`src/rtl/notes_pkg.sv`:
```
// Shared note codes, melody ROM and sequencer state type.
// Imported by the lookup, the tone generator and the sequencer.
package notes_pkg;

    localparam int CLK_HZ = 50_000_000;

    localparam logic [3:0] NONE = 4'b0000;
    localparam logic [3:0] DO1  = 4'b0001;
    localparam logic [3:0] RE   = 4'b0011;
    localparam logic [3:0] MI   = 4'b0101;
    localparam logic [3:0] FA   = 4'b1001;
    localparam logic [3:0] SOL  = 4'b0111;
    localparam logic [3:0] LA   = 4'b1011;
    localparam logic [3:0] SI   = 4'b1101;
    localparam logic [3:0] DO2  = 4'b1111;

    typedef enum logic [1:0] {
        IDLE,
        PLAY,
        GAP,
        DONE
    } state_t;

    function automatic logic [3:0] rom(input logic [2:0] idx);
        logic [3:0] code;
        case (idx)
            3'd0:    code = DO1;
            3'd1:    code = RE;
            3'd2:    code = MI;
            3'd3:    code = FA;
            3'd4:    code = SOL;
            3'd5:    code = LA;
            3'd6:    code = SI;
            default: code = DO2;
        endcase
        return code;
    endfunction

endpackage

```
`src/rtl/tone_gen.sv`:
```
// Square-wave generator toggling every div_q/2 cycles.
// Ports: clk, reset_n, div_q in (32), audio_out out.
module tone_gen (
    input  logic        clk,
    input  logic        reset_n,
    input  logic [31:0] div_q,
    output logic        audio_out
);

    logic [30:0] half;
    logic [30:0] cnt;
    logic [31:0] div_prev;

    assign half = div_q[31:1];

    always_ff @(posedge clk or negedge reset_n) begin
        if (!reset_n) begin
            cnt       <= '0;
            audio_out <= 1'b0;
            div_prev  <= '0;
        end else begin
            div_prev <= div_q;
            // half==0 also covers div_q==0 and div_q==1
            if (half == 31'd0) begin
                cnt       <= '0;
                audio_out <= 1'b0;
            end else if (div_q != div_prev) begin
                // new pitch: restart phase from low
                cnt       <= '0;
                audio_out <= 1'b0;
            end else if (cnt == half - 31'd1) begin
                cnt       <= '0;
                audio_out <= ~audio_out;
            end else begin
                cnt <= cnt + 31'd1;
            end
        end
    end

endmodule

```
`src/rtl/note_sequencer.sv`:
```
// Manual/auto note sequencer driving the divisor lookup and tone output.
// Ports: clk, reset_n, mode, sw, start, stop, divisor in; note_code, audio_out, busy, done, step out.
module note_sequencer
    import notes_pkg::*;
#(
    parameter int NOTE_TICKS = 12_500_000,
    parameter int GAP_TICKS  = 500_000,
    parameter int SEQ_LEN    = 8
) (
    input  logic        clk,
    input  logic        reset_n,
    input  logic        mode,
    input  logic [3:0]  sw,
    input  logic        start,
    input  logic        stop,
    output logic [3:0]  note_code,
    input  logic [31:0] divisor,
    output logic        audio_out,
    output logic        busy,
    output logic        done,
    output logic [2:0]  step
);

    localparam logic [23:0] NOTE_LAST = 24'(NOTE_TICKS - 1);
    localparam logic [23:0] GAP_LAST  = 24'(GAP_TICKS - 1);
    localparam logic [2:0]  STEP_LAST = 3'(SEQ_LEN - 1);

    state_t      state, nxt;
    logic [23:0] tick, tick_n;
    logic [2:0]  step_n;
    logic [3:0]  note_n;
    logic [31:0] div_q;

    always_ff @(posedge clk or negedge reset_n) begin
        if (!reset_n) begin
            state     <= IDLE;
            tick      <= '0;
            step      <= '0;
            note_code <= NONE;
            busy      <= 1'b0;
            done      <= 1'b0;
            div_q     <= '0;
        end else begin
            state     <= nxt;
            tick      <= tick_n;
            step      <= step_n;
            note_code <= note_n;
            busy      <= (nxt == PLAY) || (nxt == GAP);
            done      <= (nxt == DONE);
            div_q     <= divisor;
        end
    end

    always_comb begin
        nxt    = state;
        tick_n = tick;
        step_n = step;
        note_n = note_code;
        unique case (state)
            IDLE: begin
                note_n = mode ? NONE : sw;
                if (start && mode && !stop) begin
                    nxt    = PLAY;
                    step_n = 3'd0;
                    note_n = rom(3'd0);
                    tick_n = '0;
                end
            end
            PLAY: begin
                if (stop) begin
                    nxt    = IDLE;
                    note_n = NONE;
                    step_n = 3'd0;
                    tick_n = '0;
                end else if (tick == NOTE_LAST) begin
                    nxt    = GAP;
                    note_n = NONE;
                    tick_n = '0;
                end else begin
                    tick_n = tick + 24'd1;
                end
            end
            GAP: begin
                if (stop) begin
                    nxt    = IDLE;
                    note_n = NONE;
                    step_n = 3'd0;
                    tick_n = '0;
                end else if (tick == GAP_LAST) begin
                    tick_n = '0;
                    if (step == STEP_LAST) begin
                        nxt = DONE;
                    end else begin
                        nxt    = PLAY;
                        step_n = step + 3'd1;
                        note_n = rom(step + 3'd1);
                    end
                end else begin
                    tick_n = tick + 24'd1;
                end
            end
            DONE: begin
                nxt    = IDLE;
                step_n = 3'd0;
                note_n = NONE;
                tick_n = '0;
            end
            default: nxt = IDLE;
        endcase
    end

    tone_gen u_tone (
        .clk       (clk),
        .reset_n   (reset_n),
        .div_q     (div_q),
        .audio_out (audio_out)
    );

endmodule

```
`config.mk`:
```
export PLATFORM = asap7
export DESIGN_NAME = note_sequencer
export DESIGN_NICKNAME = d
export VERILOG_FILES = /design/src/rtl/notes_pkg.sv /design/src/rtl/tone_gen.sv /design/src/rtl/note_sequencer.sv
export SDC_FILE = /design/constraint.sdc
export NUM_CORES = 1
export LEC_CHECK = 0
export BUFFER_PORTS_ARGS = -buffer_cell BUFx4_ASAP7_75t_R
export CORE_MARGIN = 2
export CORE_UTILIZATION = 50
export CORNER = WC
export CTS_BUF_LIST = BUFx16f_ASAP7_75t_R
export DETAILED_ROUTE_END_ITERATION = 7
export GPL_ROUTABILITY_DRIVEN = 1
export GPL_TIMING_DRIVEN = 0
export PLACE_DENSITY = 0.67
export SYNTH_ARGS = -nofsm -noshare
export SYNTH_HDL_FRONTEND = slang
export SYNTH_SLANG_ARGS = --single-unit
```
`constraint.sdc`:
```
# times in ps, capacitances in fF
create_clock -name clk -period 820 [get_ports clk]
set_input_delay 41 -clock clk [delete_from_list [all_inputs] [get_ports clk]]
set_output_delay 41 -clock clk [all_outputs]
set_load 0.5 [all_outputs]
```
Yosys cells after proc, flatten, opt, wreduce, memory -nomap -nowiden
Index checks and enable logic that the tools add are counted. W data, S select, Z words.

Bits in registers: 131. Input port bits: 41. Word-level logic and storage cells: 81.

Add/subtract/negate cells: 4. Equal/unequal tests: 22. Mux-type cells: 34. Bitwise logic cells: 1. Reduce and logical (&&, ||, !) cells: 10.

Operators with widths (number): $mux W24 (5); $pmux W24 S4 (1); $mux W31 (3); $ne A32 B32 Y1 (1); $add A31 B1 Y31 const B (1); $eq A31 B31 Y1 (1); $logic_not A31 Y1 (1); $sub A31 B1 Y31 const B (1); $mux W4 (7); $pmux W4 S7 (1); $add A24 B1 Y24 const B (1); $eq A24 B19 Y1 const B (1); $eq A24 B24 Y1 const B (1); $pmux W4 S4 (1); $mux W3 (5); $eq A3 B3 Y1 const B (4); $mux W2 (6); $pmux W3 S4 (1); $ne A3 B3 Y1 const B (3); $eq A2 B2 Y1 const B (4); $pmux W2 S4 (1); $eq A3 B2 Y1 const B (2); $eq A2 B1 Y1 const B (2); $ne A2 B2 Y1 const B (2); 12 further kinds (15).

Depth between registers and ports, before layout
Gate-level depths: netlist of the first run.

Depth in word-level cells: 7. Depth in mapped cells: 11.

Cells and area by module
Synthesis of the first run repeated with hierarchy kept, for this count alone.

Cells, all modules: 593. Area, all modules: 96.767 um^2.

Modules (own cells, without submodules): tone_gen (instances 1, cells an instance 336, area each 55.360 um^2); note_sequencer (instances 1, cells an instance 257, area each 41.407 um^2).

Worst setup path before layout of the first run
Ideal clock, no wire load.

Path kind: reg2reg. Start: register u_tone.cnt[0]. End: register u_tone.cnt[29]. Data arrival time: 663.7 ps. Data required time: 784.5 ps. Path slack: 120.8 ps. Cell stages (with the launch flop): 9. Buffers on the path: 1. Clock period less this slack: 699.2 ps. Cell sequence: DFFASRHQNx1 > OR5x1 > OR5x1 > BUFx3 > OR3x1 > OR5x1 > OR5x1 > XOR2x2 > AND3x1.

Cells in the longest elaborated chain, start to end: 4. Elaborated cells between the ends (all ways): 5. Those cells by class: add/sub: 1; eq/ne: 1; mux: 3.

RTL lines: from (decl) (line tone_gen.sv:11) `logic [30:0] cnt;`; from (signal assigned) (line tone_gen.sv:35) `cnt <= cnt + 31'd1;`; $add A31 B1 Y31 / $eq A31 B31 Y1 (equally long branches) (line tone_gen.sv:35, tone_gen.sv:31); $mux W31 * (line tone_gen.sv:31) `end else if (cnt == half - 31'd1) begin`; $mux W31 * (line tone_gen.sv:27) `end else if (div_q != div_prev) begin`; $mux W31 * (line tone_gen.sv:24) `if (half == 31'd0) begin`.

Mark *: on every way between the ends. The rest lies on a longest branch, timed or not. A chain may end at the register's enable or synchronous reset.

Final worst setup path of the first run
Ends and elaborated chain as after synthesis.

==> qor.csv, run 1 <==
stage,metric,value,unit
cells_and_area,share of post-route cells with drive strength above 1,0.370,
worst_setup_path,Required @ worst endpoint,865,ps
route,WL per Instance,1.98,microns
worst_setup_path,Critical Path Start,u_tone.cnt[0],
clock_network,CTS max path bufs,2,
route,M3 WL,1120,microns
yosys,cell taking the most area after synthesis,DFFASRHQNx1,
timing,PnR worst setup slack,71.2,ps
place,pre-CTS WS,77.7,ps
worst_setup_path,worst path arrival time,793,ps
yosys,Async SR Flop Fraction,1.00,
status,outcome,"finished, final reports clean",
yosys,YS warnings,1,
power_and_ir_drop,leakage power figure,1330,nW
yosys,"FF+latch count, synth",131,
place,GP Congestion,0.550,
floorplan,Die ar.,340,sq um
cells_and_area,area of the multi-input gates,49.6,sq um
clock_network,Root Buffer,BUFx16f,
timing,final clock skew,12.8,ps
route,Vias,7078,
power_and_ir_drop,pwr/cell area,2710,nW/um^2
route,total wire length,2080,microns
timing,Worst Tran Pin Value,209,ps
global_route,largest net degree at the start of global routing,52,
yosys,"Distinct cells, synth",35,
global_route,Global Route Usage Sum,0.0757,
clock_network,Post-CTS Setup Repair Bufs,0,
global_route,number of global-route vias before repair,6879,
route,post-DR vias/cell,6.75,
worst_setup_path,worst reg2reg startpoint,u_tone.cnt[0],
floorplan,Die Y-Extent,18.5,microns
timing,setup violators final,0,
worst_setup_path,CP Capture Type,flop,
global_route,gr ovfl total,0,
cells_and_area,Finished Cell Area,131,sq um
worst_setup_path,CP Launch Type,flop,
timing,RSZ-0062 raised after global routing,no,
floorplan,CORE AREA,202,sq um
yosys,Mapped Avg Cell Area,0.157,sq um
place,dpl cells,950,
route,M2 WL,769,microns
place,I/O Buffers,50,
timing,Tcrit/Tclk final,0.913,
floorplan,num ports,51,
timing,final slew viol count,0,
clock_network,post-cts sizing count,0,
route,WL M4,134,microns
worst_setup_path,FF-to-FF path depth,8,
timing,maximum clock frequency,1.34,GHz
worst_hold_path,hold path depth,3,
route,drt first pass iters,4,
clock_network,H-tree lvl count,4,
cells_and_area,# nets final,972,
timing,Final Hold Viols,0,
yosys,main flop type after synthesis,DFFASRHQNx1,
worst_setup_path,reg2reg end,u_tone.cnt[29],
timing,relative slew slack,0.346,
flow_run,max-cap violations,0,
cells_and_area,Reg area,49.7,sq um
route,Final ANT Viol Nets,0,
yosys,Gate Count Post-Synth,664,
cells_and_area,final-layout fill cell count,1027,
place,post-DP HPWL,1550,microns
worst_setup_path,crit path capture,u_tone.cnt[29],
power_and_ir_drop,total chip power,356,uW
cells_and_area,final cell count without fillers,1048,
floorplan,Chip Width,18.5,microns
floorplan,Starting Density,0.518,
clock_network,CTS buffer count,17,
clock_network,Worst-path clk slew,17,ps
worst_setup_path,CP Class,flop to flop,
global_route,global-route wire length before repair,3380,microns
clock_network,"Clk Latency, worst-skew pair",87,ps
clock_network,CTS tree,done,
power_and_ir_drop,Peak VDD IR,1.98,mV
worst_setup_path,"critical path fanouts, max",8,
yosys,register area share after synthesis,0.476,
yosys,top post-synthesis cells by area,"DFFASRHQNx1 48%, XOR2x2 8.8%, XNOR2x2 4.8%",
timing,Final TNS setup,0,ps
cells_and_area,ANT cells,0,
worst_setup_path,FF-to-FF setup slack,71,ps
yosys,synthesized area,104,sq um
floorplan,row count,52,
cells_and_area,most frequent cells in the layout,"131 x DFFASRHQNx1, 131 x TIEHIx1, 85 x BUFx2",
clock_network,CTS Sinks,131,
cells_and_area,Syn-to-layout area delta,25.5,%
yosys,Yosys top cell area share,0.476,
route,drc violations,0,
route,Iter 0 DRT Violations,187,
worst_hold_path,Worst Hold Class,primary input to flop,
timing,Tmin final,749,ps
place,Area after DPL,119,sq um
## metrics by stage
stage	utilization	hold WS, ps
after global placement	0.586	59.5
after global routing	0.650	1.82
final	0.650	3.54
after CTS	0.650	4.65
after detailed placement	0.591	49.6
after floorplan	-	12.8
## critical path: stages (launching register included)
cell and delay, ps:
DFFASRHQNx1 128, OR5x1 108, OR5x1 82, BUFx3 42
OR3x1 61, OR5x1 100, OR5x1 96, XOR2x2 58
AND3x1 35
## state kept, by name (all words and copies together) (netlist names)
| register | cells |
|---|---|
| note_code | 4 |
| state | 2 |
| u_tone.div_prev | 32 |
| step | 3 |
| u_tone.cnt | 31 |
| busy | 1 |
| div_q | 32 |
| done | 1 |
| u_tone.audio_out | 1 |
| tick | 24 |
## cells in the mapped netlist, types with 3 or more instances
cell         number
AO32x1            3
DFFASRHQNx1     131
XNOR2x2          31
AND2x2           20
XOR2x2           57
BUFx3             9
OA211x2           5
AND4x1           21
NAND3x1           7
NOR2x1           11
OR2x2            24
OAI21x1          15
INVx1            66
OR4x1            18
AND3x1           44
OR3x1            39
AND5x1            9
NOR3x1            3
AND4x2           21
OA21x2           10
AOI21x1           5
AO21x1           15
NAND2x1          47
OR5x1            19
BUFx2            19
## kinds of logic (layout without fill, tap and decap cells)
| group | Yosys count | count (layout) | synth area share |
|---|---|---|---|
| buf+inv | 94 | 244 | 0.0485 |
| flops | 131 | 131 | 0.476 |
| other cells | 1 | 131 | 0.000419 |
| xor+xnor | 89 | 89 | 0.137 |
| compound gates | 64 | 64 | 0.0698 |
| simple gates | 285 | 285 | 0.269 |
## timing repair
action	CTS	global route
hold buffers	66	0
endpoints found under the setup margin	0	0
endpoints found under the hold margin	61	0
## layer usage
metal | vias to the layer above | track usage | part of all wire
M3 | 304 | 0.165 | 0.54
M2 | 4021 | 0.163 | 0.37
M5 | 0 | 0.0187 | 0.024
M7 | - | 0 | 0
M1 | 2700 | - | -
M6 | 0 | 0 | 0
M4 | 53 | 0.0206 | 0.065
## cell type report
| cell class | count | share of cell area |
|---|---|---|
| Buffer | 28 | 0.0166 |
| Inverter | 66 | 0.0220 |
| Clock inverter | 15 | 0.0120 |
| Tap cell | 104 | 0.0232 |
| Multi-Input combinational cell | 438 | 0.379 |
| Sequential cell | 131 | 0.379 |
| Clock buffer | 17 | 0.0416 |
| Tie cell | 131 | 0.0437 |
| Timing Repair Buffer | 118 | 0.0827 |
## worst min-delay path by stage
stage	startpoint	end	slack (ps)
2_1_floorplan	reset_n	busy	13
3_3_place_gp	divisor[5]	div_q[5]	60
3_5_place_dp	reset_n	div_q[2]	50
4_1_cts	sw[0]	note_code[0]	5
5_1_grt	sw[0]	note_code[0]	2
6_report	sw[0]	note_code[0]	4
## where the power goes
group | internal, mW | leakage (nW) | switching [mW]
Sequential | 0.108 | 283 | 0.00542
Combinational | 0.0260 | 901 | 0.0216
Clock | 0.119 | 143 | 0.0746
Power figures use the tool's default switching activity.
==> run 2: changes to the inputs <==
Settings changed: CELL_PAD_IN_SITES_DETAIL_PLACEMENT set to 1, CELL_PAD_IN_SITES_GLOBAL_PLACEMENT set to 1, PLACE_DENSITY 0.67 to 0.78, RECOVER_POWER set to 25.
==> qor.csv, run 2 (synthesis gave the netlist of run 1 again) <==
stage,metric,value,unit
status,outcome,finished with violations,
status,failing checks,slew limit,
worst_hold_path,Worst Hold Class,primary input to flop,
cells_and_area,final core occ,0.645,
worst_setup_path,slowest CP cell,DFFASRHQNx1,
place,I/O Buffers,50,
clock_network,post-cts sizing count,0,
worst_setup_path,Required @ worst endpoint,866,ps
route,Iter 0 DRT Violations,180,
global_route,gr ovfl total,0,
timing,Worst Tran Pin Value,325,ps
floorplan,CORE AREA,202,sq um
cells_and_area,# nets final,973,
cells_and_area,Largest regs,"div_q (32), u_tone.div_prev (32), u_tone.cnt (31)",
cells_and_area,most frequent cells in the layout,"131 x DFFASRHQNx1, 131 x TIEHIx1, 88 x BUFx2",
clock_network,Post-CTS Setup Repair Bufs,0,
power_and_ir_drop,pwr/cell area,2690,nW/um^2
power_and_ir_drop,leakage power figure,1310,nW
worst_setup_path,worst path arrival time,807,ps
timing,final clock skew,8.57,ps
place,post-DP HPWL,1700,microns
flow_run,max-cap violations,0,
worst_setup_path,Worst path max stage delay,130,ps
worst_setup_path,cell mode on critical path,OR5x1,
clock_network,"Clk Latency, worst-skew pair",84,ps
cells_and_area,final-layout fill cell count,1449,
route,drc violations,0,
global_route,number of global-route vias before repair,7302,
route,Vias,7248,
worst_setup_path,worst path cell trace,"OR5x1, OR5x1, BUFx3, OR3x1, OR5x1, OR5x1, XOR2x2, AND3x1",
timing,Final Hold Viols,0,
global_route,global-route wire length before repair,3730,microns
clock_network,H-tree lvl count,4,
route,Final ANT Viol Nets,0,
worst_setup_path,CP Capture Type,flop,
floorplan,Die Y-Extent,18.5,microns
cells_and_area,share of post-route cells with drive strength above 1,0.370,
route,total wire length,2320,microns
worst_setup_path,WP buf/inv,1,
floorplan,row count,52,
clock_network,CTS max path bufs,2,
route,WL per Instance,2.21,microns
clock_network,CTS Sinks,131,
global_route,largest net degree at the start of global routing,46,
cells_and_area,ANT cells,0,
timing,PnR worst setup slack,58.8,ps
clock_network,CTS buffer count,17,
timing,Tmin final,761,ps
cells_and_area,Syn-to-layout area delta,24.6,%
timing,relative slew slack,-0.0160,
timing,Tcrit/Tclk final,0.928,
place,GP Congestion,0.566,
timing,RSZ-0062 raised after global routing,no,
floorplan,Chip Width,18.5,microns
worst_setup_path,CP Launch Type,flop,
timing,Final TNS setup,0,ps
worst_setup_path,CP Class,flop to flop,
timing,maximum clock frequency,1.31,GHz
power_and_ir_drop,Peak VDD IR,1.74,mV
floorplan,Starting Density,0.518,
clock_network,Worst-path clk slew,16,ps
global_route,Global Route Usage Sum,0.0838,
timing,setup violators final,0,
floorplan,num ports,51,
clock_network,CTS tree,done,
timing,final slew viol count,28,
route,drt first pass iters,4,
route,post-DR vias/cell,6.92,
worst_setup_path,"CP delay by family, top",simple AND/OR/NAND/NOR gates,
place,pre-CTS WS,70.8,ps
clock_network,cts hold-fix bufs,67,
worst_setup_path,"critical path fanouts, max",8,
clock_network,Root Buffer,BUFx16f,
floorplan,Die ar.,340,sq um
==> run 2: cell types whose count changed in the layout (fill, tap and decap cells not counted), sizes merged <==
cell / before / now
BUF: 163 / 164
CKINVDC: 1 / 0
INV: 80 / 79
==> run 2: stage by stage <==
step	std cells	power, mW	cell area, sq um	hold slack, ps
4_1_cts	1047	0.351	131	0.684
2_1_floorplan	794	0.145	110	12.8
6_report	1047	0.350	130	6.47
3_5_place_dp	950	0.160	119	55.4
3_3_place_gp	948	0.158	118	59.5
5_1_grt	1047	0.360	130	5.88
==> run 2: area by class of cell <==
cell class,count,area [sq um],share of cell area
Buffer,28,2.17,0.0167
Clock inverter,13,1.08,0.00829
Timing Repair Buffer,119,10.5,0.0804
Clock buffer,17,5.45,0.0419
Inverter,66,2.89,0.0222
Tie cell,131,5.73,0.0440
Multi-Input combinational cell,438,49.6,0.382
Sequential cell,131,49.7,0.382
Tap cell,104,3.03,0.0233
==> run 2: worst min-delay path: cells and delay by family <==
kind | cells | cell delay [ps]
compound gates | 2 | 33
buf+inv | 1 | 34
==> run 2: final timing paths <==
path                          startpoint             endpoint  slack (ps)  depth (start not counted)
min reg2reg                     div_q[0]   u_tone.div_prev[0]          82                          1
max                        u_tone.cnt[0]       u_tone.cnt[29]          59                          8
max reg2reg                u_tone.cnt[0]       u_tone.cnt[29]          59                          8
max in group asynchronous        reset_n             tick[14]         488                          5
min                                sw[0]         note_code[0]           6                          3
min in group asynchronous        reset_n  u_tone.div_prev[26]          15                          3
==> run 2: layer usage <==
metal  track usage  vias up  share of wire  wire length, microns
M1               -     2700              -                     -
M2           0.172     4172           0.35                   806
M3           0.192      334           0.57                  1310
M4          0.0235       42          0.067                   156
M5          0.0158        0          0.018                    41
M6               0        0              0                     0
M7               0        -              0                     0
==> run 2: power by group <==
group | switching [mW] | internal (mW)
clock | 0.0709 | 0.116
sequential | 0.00571 | 0.108
combinational | 0.0218 | 0.0255
==> run 3: changes to the inputs <==
Settings changed: CORE_ASPECT_RATIO set to 1.1, PLACE_DENSITY 0.78 to 0.91.
==> qor.csv, run 3 (synthesis gave the netlist of run 1 again) <==
stage,metric,value,unit
worst_hold_path,Worst Hold Class,primary input to flop,
global_route,largest net degree at the start of global routing,59,
floorplan,row count,55,
route,WL M4,181,microns
timing,Final Hold Viols,0,
route,Final ANT Viol Nets,0,
clock_network,Worst-path clk slew,18,ps
route,M2 WL,779,microns
cells_and_area,Largest regs,"div_q (32), u_tone.div_prev (32), u_tone.cnt (31)",
route,Vias,7218,
place,GP Congestion,0.539,
clock_network,CTS Sinks,131,
clock_network,CTS buffer count,17,
global_route,Global Route Usage Sum,0.0841,
worst_setup_path,CP Capture Type,flop,
timing,Worst Tran Pin Value,387,ps
cells_and_area,final-layout fill cell count,1426,
status,failing checks,slew limit,
floorplan,Die Y-Extent,19.2,microns
cells_and_area,# nets final,972,
route,Iter 0 DRT Violations,119,
worst_setup_path,CP Launch Type,flop,
global_route,gr ovfl total,0,
worst_setup_path,FF-to-FF setup slack,58,ps
power_and_ir_drop,pwr/cell area,2720,nW/um^2
clock_network,Root Buffer,BUFx16f,
worst_setup_path,cell mode on critical path,OR5x1,
floorplan,Chip Width,17.8,microns
floorplan,Die ar.,341,sq um
clock_network,"Clk Latency, worst-skew pair",83,ps
worst_setup_path,worst path cell trace,"OR5x1, OR5x1, BUFx3, OR3x1, OR5x1, OR5x1, XOR2x2, AND3x1",
cells_and_area,share of post-route cells with drive strength above 1,0.371,
timing,RSZ-0062 raised after global routing,no,
flow_run,max-cap violations,0,
route,drt first pass iters,4,
worst_setup_path,"critical path fanouts, max",8,
worst_setup_path,slowest CP cell,DFFASRHQNx1,
timing,Tmin final,762,ps
worst_setup_path,Required @ worst endpoint,867,ps
place,post-DP HPWL,1670,microns
route,drc violations,0,
timing,relative slew slack,-0.209,
clock_network,CTS max path bufs,2,
timing,WHS,7.78,ps
power_and_ir_drop,leakage power figure,1310,nW
floorplan,CORE AREA,204,sq um
global_route,number of global-route vias before repair,7200,
timing,Final TNS setup,0,ps
worst_setup_path,Worst path max stage delay,131,ps
route,M3 WL,1330,microns
clock_network,H-tree lvl count,4,
status,outcome,finished with violations,
power_and_ir_drop,Peak VDD IR,1.55,mV
cells_and_area,most frequent cells in the layout,"131 x DFFASRHQNx1, 131 x TIEHIx1, 88 x BUFx2",
timing,setup violators final,0,
route,post-DR vias/cell,6.85,
cells_and_area,Reg area,49.7,sq um
place,I/O Buffers,50,
clock_network,Post-CTS Setup Repair Bufs,0,
global_route,global-route wire length before repair,3700,microns
timing,final slew viol count,115,
worst_setup_path,CP Class,flop to flop,
route,WL per Instance,2.23,microns
worst_setup_path,worst path arrival time,809,ps
floorplan,Starting Density,0.513,
timing,final clock skew,7.07,ps
timing,maximum clock frequency,1.31,GHz
cells_and_area,ANT cells,0,
clock_network,CTS tree,done,
worst_setup_path,WP buf/inv,1,
route,total wire length,2350,microns
floorplan,num ports,51,
cells_and_area,Syn-to-layout area delta,24.8,%
worst_setup_path,"CP delay by family, top",simple AND/OR/NAND/NOR gates,
timing,Tcrit/Tclk final,0.929,
cells_and_area,area of the multi-input gates,49.6,sq um
## run 3: repair_timing
action,4_1_cts,5_1_grt
resized for setup,0,0
hold buffers,66,0
setup endpoints to repair,0,0
endpoints found under the hold margin,50,0
## run 3: area by class of cell
class,count,share of cell area
plain buffers,28,0.0167
clock buffers,17,0.0418
clock inverters,15,0.0117
inverters,66,0.0222
multi-input cells,438,0.381
flip-flops and latches,131,0.381
well taps,110,0.0246
tie cells,131,0.0440
repair buffers,118,0.0770
## run 3: power breakdown
part           switching (mW)  internal, mW
registers             0.00571         0.108
clock network          0.0739         0.118
logic                  0.0221        0.0250
total                   0.102         0.251
## run 3: tightest hold or removal path, cell delays in order
cell,delay (ps)
BUFx4,35
AOI21x1,19
AOI22x1,16
## run 3: path summary, 6_finish.rpt
path,start,endpoint,cells past startpoint
setup / recovery,u_tone.cnt[0],u_tone.cnt[29],8
hold / removal,sw[0],note_code[0],3
setup reg to reg,u_tone.cnt[0],u_tone.cnt[29],8
hold reg to reg,div_q[0],u_tone.div_prev[0],1
max in group asynchronous,reset_n,tick[18],3
min in group asynchronous,reset_n,div_q[2],3
## run 3: metrics by stage
step	power [mW]	util	setup slack [ps]	cells	area, sq um
global route	0.364	0.640	53.0	1054	130
detailed placement	0.160	0.586	73.6	956	119
finish	0.354	0.640	58.1	1054	130
floorplan	0.145	-	121	794	110
global placement	0.158	0.581	79.3	954	118
CTS	0.357	0.644	67.9	1054	131
## run 3: layer usage
metal / GRT usage / up-vias / share of wire
M3: 0.196 / 355 / 0.56
M2: 0.161 / 4117 / 0.33
M6: 0 / 0 / 0
M5: 0.0222 / 0 / 0.025
M4: 0.0260 / 45 / 0.077
M7: 0 / - / 0
M1: - / 2701 / -
